`src/rtl/trng_pkg.sv`:
```
// trng_pkg: shared FSM encoding and default sizing for trng_ctrl.
// Imported by trng_ctrl and trng_health.
package trng_pkg;

  typedef enum logic [2:0] {
    ST_IDLE,
    ST_WARMUP,
    ST_SAMPLE,
    ST_SEND,
    ST_DONE
  } state_t;

  localparam int unsigned DEF_WARMUP_CYC = 256;
  localparam int unsigned DEF_NUM_BYTES  = 16;
  localparam int unsigned DEF_REP_LIMIT  = 4;

endpackage

```
`src/rtl/trng_health.sv`:
```
// trng_health: repetition-count test over transferred bytes.
// Flags o_fail combinationally on the strobe that completes the run.
module trng_health
  import trng_pkg::*;
#(
  parameter int REP_LIMIT = DEF_REP_LIMIT
) (
  input  logic       clk,
  input  logic       rst,
  input  logic       i_clear,
  input  logic       i_strobe,
  input  logic [7:0] i_byte,
  output logic       o_fail
);

  localparam logic [3:0] RUN_MAX = 4'(REP_LIMIT - 1);

  logic [7:0] r_prev;
  logic [3:0] r_run;
  logic       r_have;
  logic       w_same;

  assign w_same = r_have & (i_byte == r_prev);
  assign o_fail = i_strobe & w_same & (r_run == RUN_MAX);

  // Track previous byte and length of the current identical run
  always_ff @(posedge clk or posedge rst) begin
    if (rst) begin
      r_prev <= 8'd0;
      r_run  <= 4'd0;
      r_have <= 1'b0;
    end else if (i_clear) begin
      r_prev <= 8'd0;
      r_run  <= 4'd1;
      r_have <= 1'b0;
    end else if (i_strobe) begin
      r_prev <= i_byte;
      r_have <= 1'b1;
      r_run  <= w_same ? r_run + 4'd1 : 4'd1;
    end
  end

endmodule

```
`src/rtl/trng_ctrl.sv`:
```
// trng_ctrl: warmup / sample / send sequencer for a ring-oscillator TRNG.
// Define TRNG_HEALTH_EN to add the repetition health test and err flag.
module trng_ctrl
  import trng_pkg::*;
#(
  parameter int WARMUP_CYC = DEF_WARMUP_CYC,
  parameter int NUM_BYTES  = DEF_NUM_BYTES,
  parameter int REP_LIMIT  = DEF_REP_LIMIT
) (
  input  logic       clk,
  input  logic       rst,
  input  logic       req,
  input  logic       abort,
  input  logic       trng_bit,
  output logic       ro_en,
  output logic       core_start,
  input  logic       tx_rdy,
  output logic [7:0] tx_data,
  output logic       tx_vld,
  output logic       busy,
  output logic       done,
  output logic       err
);

  if (WARMUP_CYC < 1 || WARMUP_CYC > 65535) begin : g_bad_warmup
    $error("trng_ctrl: WARMUP_CYC out of range");
  end
  if (NUM_BYTES < 1 || NUM_BYTES > 255) begin : g_bad_bytes
    $error("trng_ctrl: NUM_BYTES out of range");
  end
  if (REP_LIMIT < 2 || REP_LIMIT > 15) begin : g_bad_rep
    $error("trng_ctrl: REP_LIMIT out of range");
  end

  localparam logic [15:0] W_LAST = 16'(WARMUP_CYC - 1);
  localparam logic [7:0]  B_LAST = 8'(NUM_BYTES - 1);

  state_t      r_state;
  logic [15:0] r_wcnt;
  logic [2:0]  r_bit_cnt;
  logic [7:0]  r_byte_cnt;
  logic [7:0]  r_byte;
  logic        r_ro_en;
  logic        r_core_start;
  logic        r_tx_vld;
  logic        r_busy;
  logic        r_done;

  logic        w_xfer;
  logic        w_fail;
  logic        w_abort;

  assign w_xfer  = r_tx_vld & tx_rdy;
  assign w_abort = abort & (r_state != ST_IDLE);

  assign ro_en      = r_ro_en;
  assign core_start = r_core_start;
  assign tx_data    = r_byte;
  assign tx_vld     = r_tx_vld;
  assign busy       = r_busy;
  assign done       = r_done;

`ifdef TRNG_HEALTH_EN
  logic r_err;
  logic w_start;

  assign w_start = (r_state == ST_IDLE) & req;
  assign err     = r_err;

  trng_health #(
    .REP_LIMIT(REP_LIMIT)
  ) u_health (
    .clk     (clk),
    .rst     (rst),
    .i_clear (w_start),
    .i_strobe(w_xfer),
    .i_byte  (r_byte),
    .o_fail  (w_fail)
  );

  // Sticky error: cleared by an accepted request, set by a failed byte
  always_ff @(posedge clk or posedge rst) begin
    if (rst) begin
      r_err <= 1'b0;
    end else if (w_start) begin
      r_err <= 1'b0;
    end else if (w_fail & ~w_abort) begin
      r_err <= 1'b1;
    end
  end
`else
  assign w_fail = 1'b0;
  assign err    = 1'b0;
`endif

  // Burst sequencer with outputs registered alongside the state
  always_ff @(posedge clk or posedge rst) begin
    if (rst) begin
      r_state      <= ST_IDLE;
      r_wcnt       <= 16'd0;
      r_bit_cnt    <= 3'd0;
      r_byte_cnt   <= 8'd0;
      r_byte       <= 8'd0;
      r_ro_en      <= 1'b0;
      r_core_start <= 1'b0;
      r_tx_vld     <= 1'b0;
      r_busy       <= 1'b0;
      r_done       <= 1'b0;
    end else begin
      r_done <= 1'b0;
      if (w_abort || (w_xfer && w_fail)) begin
        r_state      <= ST_IDLE;
        r_wcnt       <= 16'd0;
        r_bit_cnt    <= 3'd0;
        r_byte_cnt   <= 8'd0;
        r_byte       <= 8'd0;
        r_ro_en      <= 1'b0;
        r_core_start <= 1'b0;
        r_tx_vld     <= 1'b0;
        r_busy       <= 1'b0;
      end else begin
        unique case (r_state)
          ST_IDLE: begin
            if (req) begin
              r_state <= ST_WARMUP;
              r_wcnt  <= 16'd0;
              r_ro_en <= 1'b1;
              r_busy  <= 1'b1;
            end
          end
          ST_WARMUP: begin
            if (r_wcnt == W_LAST) begin
              r_state      <= ST_SAMPLE;
              r_wcnt       <= 16'd0;
              r_bit_cnt    <= 3'd0;
              r_core_start <= 1'b1;
            end else begin
              r_wcnt <= r_wcnt + 16'd1;
            end
          end
          ST_SAMPLE: begin
            r_byte[r_bit_cnt] <= trng_bit;
            r_bit_cnt         <= r_bit_cnt + 3'd1;
            if (r_bit_cnt == 3'd7) begin
              r_state      <= ST_SEND;
              r_core_start <= 1'b0;
              r_tx_vld     <= 1'b1;
            end
          end
          ST_SEND: begin
            if (w_xfer) begin
              r_tx_vld <= 1'b0;
              if (r_byte_cnt == B_LAST) begin
                r_state    <= ST_DONE;
                r_byte_cnt <= 8'd0;
                r_ro_en    <= 1'b0;
                r_done     <= 1'b1;
              end else begin
                r_state      <= ST_SAMPLE;
                r_byte_cnt   <= r_byte_cnt + 8'd1;
                r_bit_cnt    <= 3'd0;
                r_core_start <= 1'b1;
              end
            end
          end
          ST_DONE: begin
            r_state <= ST_IDLE;
            r_busy  <= 1'b0;
          end
          default: begin
            r_state <= ST_IDLE;
          end
        endcase
      end
    end
  end

endmodule
```
`config.mk`:
```
export PLATFORM = asap7
export DESIGN_NAME = trng_ctrl
export DESIGN_NICKNAME = d
export VERILOG_FILES = /design/src/rtl/trng_pkg.sv /design/src/rtl/trng_health.sv /design/src/rtl/trng_ctrl.sv
export SDC_FILE = /design/constraint.sdc
export NUM_CORES = 1
export LEC_CHECK = 0
export ABC_AREA = 1
export BUFFER_PORTS_ARGS = -buffer_cell BUFx2_ASAP7_75t_R
export CAP_MARGIN = 20
export CORE_MARGIN = 1.2
export CORE_UTILIZATION = 50
export CORNER = BC
export CTS_CLUSTER_DIAMETER = 50
export DETAILED_ROUTE_END_ITERATION = 6
export PLACE_DENSITY = 0.7
export SYNTH_ARGS = -nofsm -noshare
export SYNTH_HDL_FRONTEND = slang
export SYNTH_SLANG_ARGS = --single-unit
```
`constraint.sdc`:
```
# times in ps, capacitances in fF
create_clock -name clk -period 490 [get_ports clk]
set_clock_uncertainty 5 [all_clocks]
set_input_delay 98 -clock clk [delete_from_list [all_inputs] [get_ports clk]]
set_output_delay 98 -clock clk [all_outputs]
set_load 5 [all_outputs]
```
==> impl_metrics.ini, run 1 <==
[outcome]
outcome = completed

[detailed_routing]
wl_m2_um = 253
drt_iter0_drc = 68
wl_m4_um = 43
m3_length_um = 308
drt-vias-per-instance = 6.128
drtPass1Iterations = 4
avgRoutedWirePerCell_um = 1.495
totalWireLength_um = 619
antenna_left = 0
vias = 2537
post-route-drc-count = 0

[power_and_ir_drop]
pwr-share-clk_pct = 17.6
switching_share_pct = 48.27
p_leak_nw = 20.54
internal-power_mw = 0.2269
comb_power_share_pct = 49.8
power_mw = 0.4387
power_switching_mw = 0.2118
ir_worst_vdd_uv = 2374
power_density_nw_per_um2 = 9840
pwr-share-seq_pct = 32.6

[grt]
grt_pass1_vias = 2377
grt_usage_pct = 6.423
grt_overflow = 0
grt_pass1_wl_mm = 1.069
grt_max_degree = 44

[sta]
report.final.slew_viol_count = 0
min_period_ps = 235.7
fin_crit_sh_pct = 48.11
setup_viol = 0
clock.fmax_mhz = 4242
hold_violations = 0
layout_setup_ws_ps = 254.3
worst_pin_slew_ps = 98.50
slew_headroom_pct = 69.22
rsz0062_at_grt = no
fin_tns_setup_ps = 0

[synthesis]
synth_compound_area_share_pct = 18.36
mappedNetlistArea_um2 = 39.00
ys_seq_area_share_pct = 41.79
synth_comb_area_leader = simple AND/OR/NAND/NOR gates
synthXorXnorAreaFrac_pct = 1.234
synth_fa_ha_area_share_pct = 0
yosysTopAreaCellShare_pct = 41.79
synth_area_leaders = DFFASRHQNx1 42%, NOR2x1 7.0%, NAND2x1 5.8%
synth_cell_types = 32
synthSimpleGateAreaFrac_pct = 32.00
syn_area_per_cell_um2 = 0.1368
synth_cells = 285
yosysWarnings = 1
async_flop_share_pct = 100.0
synth-main-ff-cell = DFFASRHQNx1
synth-seq-cells = 43
yosys.area.top_type = DFFASRHQNx1

[finish]
fill_cells = 394
drive_above_1_share_pct = 21.71
syn2layout_area_growth_pct = 14.32
utilization_pct = 58.99
n_antenna_cell = 0
stdcell_count = 414
finalNetCount = 355

[die]
die_w_um = 11.23
core_area_um2 = 75.58
start_util_pct = 51.60
core.rowCount = 32
dieHeight_um = 11.23
die_area_um2 = 126.1
io_pins = 20

[worst_setup_path]
critPathRequiredTime_ps = 512
path_max_fanout = 11
cp.arrival_ps = 257
crit_path_end_kind = register
timing_worst_setup_path_type = reg2reg
r2r-start = r_state[0]$_DFFE_PP0P_
startpoint = r_state[0]$_DFFE_PP0P_
startpoint_type = register

[flow_run]
cap_viol_max_count = 0

[clock_network]
clock_sinks = 43
cts.htree.levels = 2
postCtsSetupBuffers = 0
ctsHoldBuffers = 0
clock_latency_ps = 40
cts.clk_slew.worst_paths_ps = 28
cts_inserted_buffers = 5
clock-root-buffer = BUFx2
cts_resized = 0
clockBufferDepth = 2
cts_tree = built

[place]
port-buffer-count = 18
numPlacedInstances = 406
place.gp.congestion = 0.5581
dp_hpwl_um = 472.3
pre_cts_ws_ps = 224.0

[worst_hold_path]
hp-start = busy$_DFFE_PP0P_
hold_path.class = reg2reg
## power by group through the flow
stage                     combinational [mW]  sequential [mW]  clock, mW
after floorplan                        0.200            0.140          0
final                                  0.219            0.143     0.0773
after CTS                              0.220            0.143     0.0780
after global routing                   0.231            0.145     0.0824
after global placement                 0.219            0.146          0
after detailed placement               0.220            0.146          0
## registers in the layout, indices dropped and copies added (netlist names)
signal / count
busy: 1
core_start: 1
done: 1
r_bit_cnt: 3
r_byte_cnt: 8
r_state: 3
r_wcnt: 16
ro_en: 1
tx_data: 8
tx_vld: 1
## layout make-up
| cell class | count | area (um^2) | share of cell area [%] |
|---|---|---|---|
| inverter | 48 | 2.187 | 4.905 |
| clock buffer | 8 | 0.7873 | 1.766 |
| timing repair buffer | 19 | 1.400 | 3.139 |
| tap | 64 | 1.866 | 4.186 |
| tie | 44 | 1.925 | 4.317 |
| sequential | 43 | 16.30 | 36.56 |
| multi-input combinational | 188 | 20.12 | 45.13 |
## synthesized netlist by cell type, drive strengths merged, types with 3 or more instances
master      n
OAI22       5
AO21       11
AO22        5
NAND2      35
AND2       16
BUF         4
OAI21      16
OR4         6
AOI21      15
NOR2       38
NAND3       4
INV        48
AND3       16
DFFASRHQN  43
OA21        6
NOR3        3
## cells by family after synthesis
kind of cell,after synthesis
AOI/OAI and AO/OA,61
xor gates and xnor gates,3
buffers and inverters,52
DFF,43
other,2
and+or+nand+nor,124
## metrics by stage
stage          instance area [um^2]  hold WS, ps
6_report                      44.59        33.39
3_5_place_dp                  43.80        33.34
3_3_place_gp                  43.80        33.58
5_1_grt                       44.59        34.32
4_1_cts                       44.59        33.69
2_1_floorplan                 40.84        32.01
## worst paths after layout
| kind | end | slack [ps] | cells past startpoint |
|---|---|---|---|
| max in group asynchronous | r_byte_cnt[7]$_DFFE_PP0P_ | 374 | 3 |
| min in group asynchronous | tx_data[0]$_DFFE_PP0P_ | 77 | 3 |
| worst max-delay path | r_byte_cnt[7]$_DFFE_PP0P_ | 254 | 7 |
| worst min-delay path | busy$_DFFE_PP0P_ | 33 | 1 |
| worst max register to register | r_byte_cnt[7]$_DFFE_PP0P_ | 254 | 7 |
| worst min register to register | busy$_DFFE_PP0P_ | 33 | 1 |
## routing by layer
metal | track usage, % | part of all wire (%)
M2 | 14.75 | 41
M3 | 13.21 | 50
M4 | 1.702 | 6.9
M5 | 1.530 | 2.1
M6 | 0 | 0
M7 | 0 | 0
## cell usage in the layout (no fill, tap or decap), types with 2 or more instances in the layout
cell / count
OR4x1: 6
OA21x2: 6
OR3x1: 2
BUFx2: 24
AND2x2: 15
INVx1: 44
INVx3: 2
OAI22x1: 5
OAI21x1: 16
AOI21x1: 15
BUFx8: 2
NOR2x2: 7
OR2x2: 2
NAND3x1: 4
NAND2x2: 9
DFFASRHQNx1: 43
AO22x1: 5
XOR2x2: 2
TIEHIx1: 43
NAND2x1: 26
AND4x1: 2
AOI211x1: 2
NOR2x1: 31
AND3x1: 15
INVx2: 2
AO21x1: 11
NOR3x1: 3
## critical path, cell delays in order (launching register included)
cell         delay [ps]
DFFASRHQNx1          68
AND3x2               38
NOR2x2               25
INVx3                25
NAND2x2              18
NAND2x1              19
OAI21x1              10
AOI21x1              10
No activity file was read; power rests on OpenSTA's default activity.
==> run 2: changes to the inputs <==
--- a/config.mk
+++ b/config.mk
@@ -13,7 +13,7 @@
 export CORNER = BC
 export CTS_CLUSTER_DIAMETER = 50
 export DETAILED_ROUTE_END_ITERATION = 6
-export PLACE_DENSITY = 0.7
+export PLACE_DENSITY = 0.72
 export SYNTH_ARGS = -nofsm -noshare
 export SYNTH_HDL_FRONTEND = slang
 export SYNTH_SLANG_ARGS = --single-unit
==> constraint.sdc (replaced) <==
# times in ps, capacitances in fF
create_clock -name clk -period 210 [get_ports clk]
set_clock_uncertainty 5 [all_clocks]
set_input_delay 42 -clock clk [delete_from_list [all_inputs] [get_ports clk]]
set_output_delay 42 -clock clk [all_outputs]
set_load 5 [all_outputs]
==> run 2 against run 1 <==
Routed wire length shrank 1.5%. Core utilization grew 1.8 points. Global-route usage shrank 0.091 points. Flip-flop and latch count is the same. Maximum frequency grew 17%. Die area is the same. First-iteration DRC count shrank 46%. Sequential power grew 120%. Clock power grew 130%. Largest cell class unchanged. Power grew 140%.
==> impl_metrics.ini, run 2 (synthesis gave the netlist of run 1 again) <==
[detailed_routing]
drt-vias-per-instance = 5.953
drtPass1Iterations = 3
antenna_left = 0
avgRoutedWirePerCell_um = 1.422
post-route-drc-count = 0
vias = 2554
wl_m2_um = 240
m3_length_um = 310
wl_m4_um = 44
drt_iter0_drc = 37
totalWireLength_um = 610

[finish]
n_antenna_cell = 0
most-common-layout-cells = 44 x INVx1, 43 x DFFASRHQNx1, 43 x TIEHIx1, 31 x NOR2x1, 26 x NAND2x1
multi_input_area_um2 = 20.12
max_flop_register = r_wcnt
drive_above_1_share_pct = 24.93
regArea_um2 = 16.30
fill_cells = 436
largest_reg_flops = 16
finalNetCount = 370
utilization_pct = 60.80
syn2layout_area_growth_pct = 17.83
layout_commonest_cell = INVx1

[sta]
fin_crit_sh_pct = 95.65
slew_headroom_pct = 66.60
setup_viol = 0
rsz0062_at_grt = no
report.final.slew_viol_count = 0
hold_violations = 0
worst_pin_slew_ps = 106.9
fin_tns_setup_ps = 0
layout_setup_ws_ps = 9.145
clock.fmax_mhz = 4979
fin_hold_ws_ps = 17.87
min_period_ps = 200.9

[grt]
grt_usage_pct = 6.332
grt_overflow = 0
grt_pass1_wl_mm = 1.045
grt_pass1_vias = 2410
grt_max_degree = 44

[worst_setup_path]
startpoint_type = register
crit_slowest_cell = DFFASRHQNx1
crit_top_cell = NOR2x2
crit_path_end_kind = register
slowest_delay_ps = 61
reg2reg_slack_ps = 9
crit_chain = AND2x4 -> NAND2x2 -> NOR2x2 -> NOR2x2 -> BUFx3 -> AO21x1 -> AND3x1
path_delay_family = simple AND/OR/NAND/NOR gates
critPathBufInv = 1
critPathRequiredTime_ps = 232
cp.arrival_ps = 223
timing_worst_setup_path_type = reg2reg
path_max_fanout = 6

[outcome]
outcome = completed

[power_and_ir_drop]
ir_worst_vdd_uv = 6183
power_mw = 1.073
p_leak_nw = 22.41
power_density_nw_per_um2 = 23350

[place]
place.gp.congestion = 0.5640
port-buffer-count = 18
pre_cts_ws_ps = 10.99
dp_hpwl_um = 463.4

[clock_network]
cts.clk_slew.worst_paths_ps = 29
clock_sinks = 43
clockBufferDepth = 2
clock_latency_ps = 40
cts_inserted_buffers = 5
clock-root-buffer = BUFx2
ctsHoldBuffers = 0
cts.htree.levels = 2
cts_tree = built

[die]
die_area_um2 = 126.1
dieHeight_um = 11.23
core.rowCount = 32
core_area_um2 = 75.58
start_util_pct = 51.60
die_w_um = 11.23
io_pins = 20

[worst_hold_path]
hold_path.class = in2reg

[flow_run]
cap_viol_max_count = 0
## run 2: what timing repair did
item	4_1_cts	5_1_grt
gates resized for setup	0	0
endpoints found under the setup margin	0	1
setup buffers	0	1
## run 2: worst min-delay path, delay by kind of cell
family,cells,cell delay [ps]
buf+inv,1,16
simple gates,2,20
## run 2: layout make-up
type	instances	share of cell area, %
Multi-Input combinational cell	188	43.78
Sequential cell	43	35.47
Timing Repair Buffer	34	6.028
Inverter	48	4.759
Tie cell	44	4.188
Tap cell	64	4.061
Clock buffer	8	1.713
## run 2: per-layer routing
metal  part of all wire [%]  vias to the layer above  track usage [%]
M6                        0                        0                0
M5                      2.5                        0            1.863
M1                        -                     1029                -
M4                      7.2                       14            1.766
M3                       51                       95            12.94
M7                        0                        -                0
M2                       39                     1416            14.24
## run 2: metrics by stage
step	std cells	area, um^2
finish	429	45.96
global route	429	45.96
CTS	428	45.81
detailed placement	420	45.02
global placement	420	45.02
floorplan	327	40.84
## run 2: path summary, 6_finish.rpt
path                                   startpoint                       end  cells past startpoint
setup / recovery           r_state[2]$_DFFE_PP0P_     r_wcnt[8]$_DFFE_PP0P_                      7
min in group asynchronous                     rst    tx_data[0]$_DFFE_PP0P_                      3
max in group asynchronous                     rst    r_state[1]$_DFFE_PP0P_                      3
setup reg to reg           r_state[2]$_DFFE_PP0P_     r_wcnt[8]$_DFFE_PP0P_                      7
hold reg to reg                  busy$_DFFE_PP0P_          busy$_DFFE_PP0P_                      1
hold / removal                              abort  r_bit_cnt[1]$_DFFE_PP0P_                      3
## run 2: where the power goes
group | total [mW] | switching [mW] | internal, mW
Clock | 0.180 | 0.0990 | 0.0811
Sequential | 0.311 | 0.0396 | 0.271
Combinational | 0.582 | 0.366 | 0.216
==> run 3: changes to the inputs <==
--- a/config.mk
+++ b/config.mk
@@ -11,6 +11,7 @@
 export CORE_MARGIN = 1.2
 export CORE_UTILIZATION = 50
 export CORNER = BC
+export CTS_BUF_LIST = BUFx4_ASAP7_75t_R
 export CTS_CLUSTER_DIAMETER = 50
 export DETAILED_ROUTE_END_ITERATION = 6
 export PLACE_DENSITY = 0.72
==> run 3 against run 2 <==
Register-to-register slack worse by 2 ps. Count of clock-buffer cells in the layout decreased by 2. Die area stayed put. Routed wire length shrank 0.16%. Hold slack worse by 0.84 ps. Sequential share of layout area up 0.16 points. Cell area fell by 0.44%. First-iteration DRC count shrank 11%. Via count fell by 0.27%. Setup slack worse by 1.9 ps. Power fell by 1.5%. Flip-flop and latch count stayed put. Critical endpoint unchanged.
==> impl_metrics.ini, run 3 (synthesis gave the netlist of run 1 again) <==
[sta]
fin_hold_ws_ps = 17.02
rsz0062_at_grt = no
fin_tns_setup_ps = 0
setup_viol = 0
hold_violations = 0
min_period_ps = 202.7
report.final.slew_viol_count = 0
clock.fmax_mhz = 4932
worst_pin_slew_ps = 104.5
fin_crit_sh_pct = 96.54
slew_headroom_pct = 67.34

[finish]
drive_above_1_share_pct = 24.73
largest_reg_flops = 16
max_flop_register = r_wcnt
finalNetCount = 369
most-common-layout-cells = 44 x INVx1, 43 x DFFASRHQNx1, 43 x TIEHIx1, 31 x NOR2x1, 26 x NAND2x1
fill_cells = 435
n_antenna_cell = 0
stdcell_count = 428
layout_commonest_cell = INVx1
syn2layout_area_growth_pct = 17.31

[worst_setup_path]
startpoint_type = register
timing_worst_setup_path_type = reg2reg
r2r_cells = 7
startpoint = r_state[1]$_DFFE_PP0P_
crit_slowest_cell = DFFASRHQNx1
r2r-start = r_state[1]$_DFFE_PP0P_
crit_end = r_wcnt[8]$_DFFE_PP0P_
cp.arrival_ps = 227
reg2reg_slack_ps = 7
path_max_fanout = 6
crit_path_end_kind = register
slowest_delay_ps = 61
crit-reg2reg-capture = r_wcnt[8]$_DFFE_PP0P_
critPathRequiredTime_ps = 234
crit_chain = AND2x4 -> NAND2x2 -> NOR2x2 -> NOR2x2 -> BUFx3 -> AO21x1 -> AND3x1
crit_top_cell = NOR2x2

[outcome]
outcome = completed

[grt]
grt_max_degree = 44
use_m3_pct = 12.96
grtUsagem4_pct = 1.766
grt_overflow = 0
grt_usage_pct = 6.332
grt_pass1_wl_mm = 1.046
grt_pass1_vias = 2414
grt_use_m2_pct = 14.21
grt-busiest-layer = M2

[place]
dp_hpwl_um = 463.4
numPlacedInstances = 420
port-buffer-count = 18
place.gp.congestion = 0.5640

[clock_network]
cts_tree = built
ctsHoldBuffers = 0
clockBufferDepth = 2
cts_inserted_buffers = 5
postCtsSetupBuffers = 0
cts.clk_slew.worst_paths_ps = 19
cts.htree.levels = 2
clock_latency_ps = 43
clock_sinks = 43
cts_resized = 0
clock-root-buffer = BUFx4

[power_and_ir_drop]
power_density_nw_per_um2 = 23110
p_leak_nw = 22.18
power_mw = 1.057
ir_worst_vdd_uv = 5199

[detailed_routing]
avgRoutedWirePerCell_um = 1.423
vias = 2547
drtPass1Iterations = 2
drt_iter0_drc = 33
drt-vias-per-instance = 5.951
post-route-drc-count = 0
antenna_left = 0
totalWireLength_um = 609

[die]
core.rowCount = 32
io_pins = 20
die_w_um = 11.23
dieHeight_um = 11.23
core_area_um2 = 75.58
die_area_um2 = 126.1
start_util_pct = 51.60

[flow_run]
cap_viol_max_count = 0

[worst_hold_path]
hold_path.class = in2reg
hold_depth = 3
run 3: cell types whose count changed in the layout (fill, tap and decap cells not counted):
| cell | delta |
|---|---|
| BUFx2 | -6 |
| BUFx4 | +6 |
| BUFx6f | -1 |
| BUFx8 | -2 |
| INVx2 | +2 |
run 3: power by group:
part	internal [mW]	leakage [nW]	switching, mW
clock	0.0716	0.522	0.101
combinational	0.210	17.3	0.360
sequential	0.272	4.40	0.0434
total	0.553	22.2	0.504
run 3: layer usage:
| layer | up-vias | routed length [um] |
|---|---|---|
| M1 | 1027 | - |
| M3 | 89 | 303 |
| M6 | 0 | 0 |
| M5 | 0 | 15 |
| M2 | 1416 | 248 |
| M7 | - | 0 |
| M4 | 15 | 41 |
run 3: how the worst min path moves through the flow:
stage | from | endpoint
floorplan | busy$_DFFE_PP0P_ | busy$_DFFE_PP0P_
global placement | busy$_DFFE_PP0P_ | busy$_DFFE_PP0P_
detailed placement | busy$_DFFE_PP0P_ | busy$_DFFE_PP0P_
CTS | abort | r_bit_cnt[1]$_DFFE_PP0P_
global route | abort | r_bit_cnt[1]$_DFFE_PP0P_
finish | abort | r_bit_cnt[1]$_DFFE_PP0P_
run 3: critical path, delay by kind of cell (launching register included):
| kind | cells | cell delay (ps) |
|---|---|---|
| flip-flops | 1 | 61 |
| buffers and inverters | 1 | 22 |
| AND/OR/NAND/NOR | 5 | 87 |
| AO/OA/AOI/OAI | 1 | 14 |
run 3: final cells by class:
cell class / instances / area, um^2 / area share [%]
multi-input cells: 188 / 20.12 / 43.98
well taps: 64 / 1.866 / 4.079
flip-flops and latches: 43 / 16.30 / 35.63
tie cells: 44 / 1.925 / 4.207
clock buffers: 6 / 0.6124 / 1.338
inverters: 48 / 2.187 / 4.780
clock inverters: 2 / 0.1166 / 0.2549
repair buffers: 33 / 2.624 / 5.736
run 3: per-stage QoR:
stage	setup slack (ps)	cell area, um^2	utilization [%]
6_report	7.261	45.75	60.53
4_1_cts	7.784	45.75	60.53
2_1_floorplan	12.66	40.84	-
3_5_place_dp	10.99	45.02	59.57
3_3_place_gp	13.09	45.02	59.57
5_1_grt	1.847	45.75	60.53
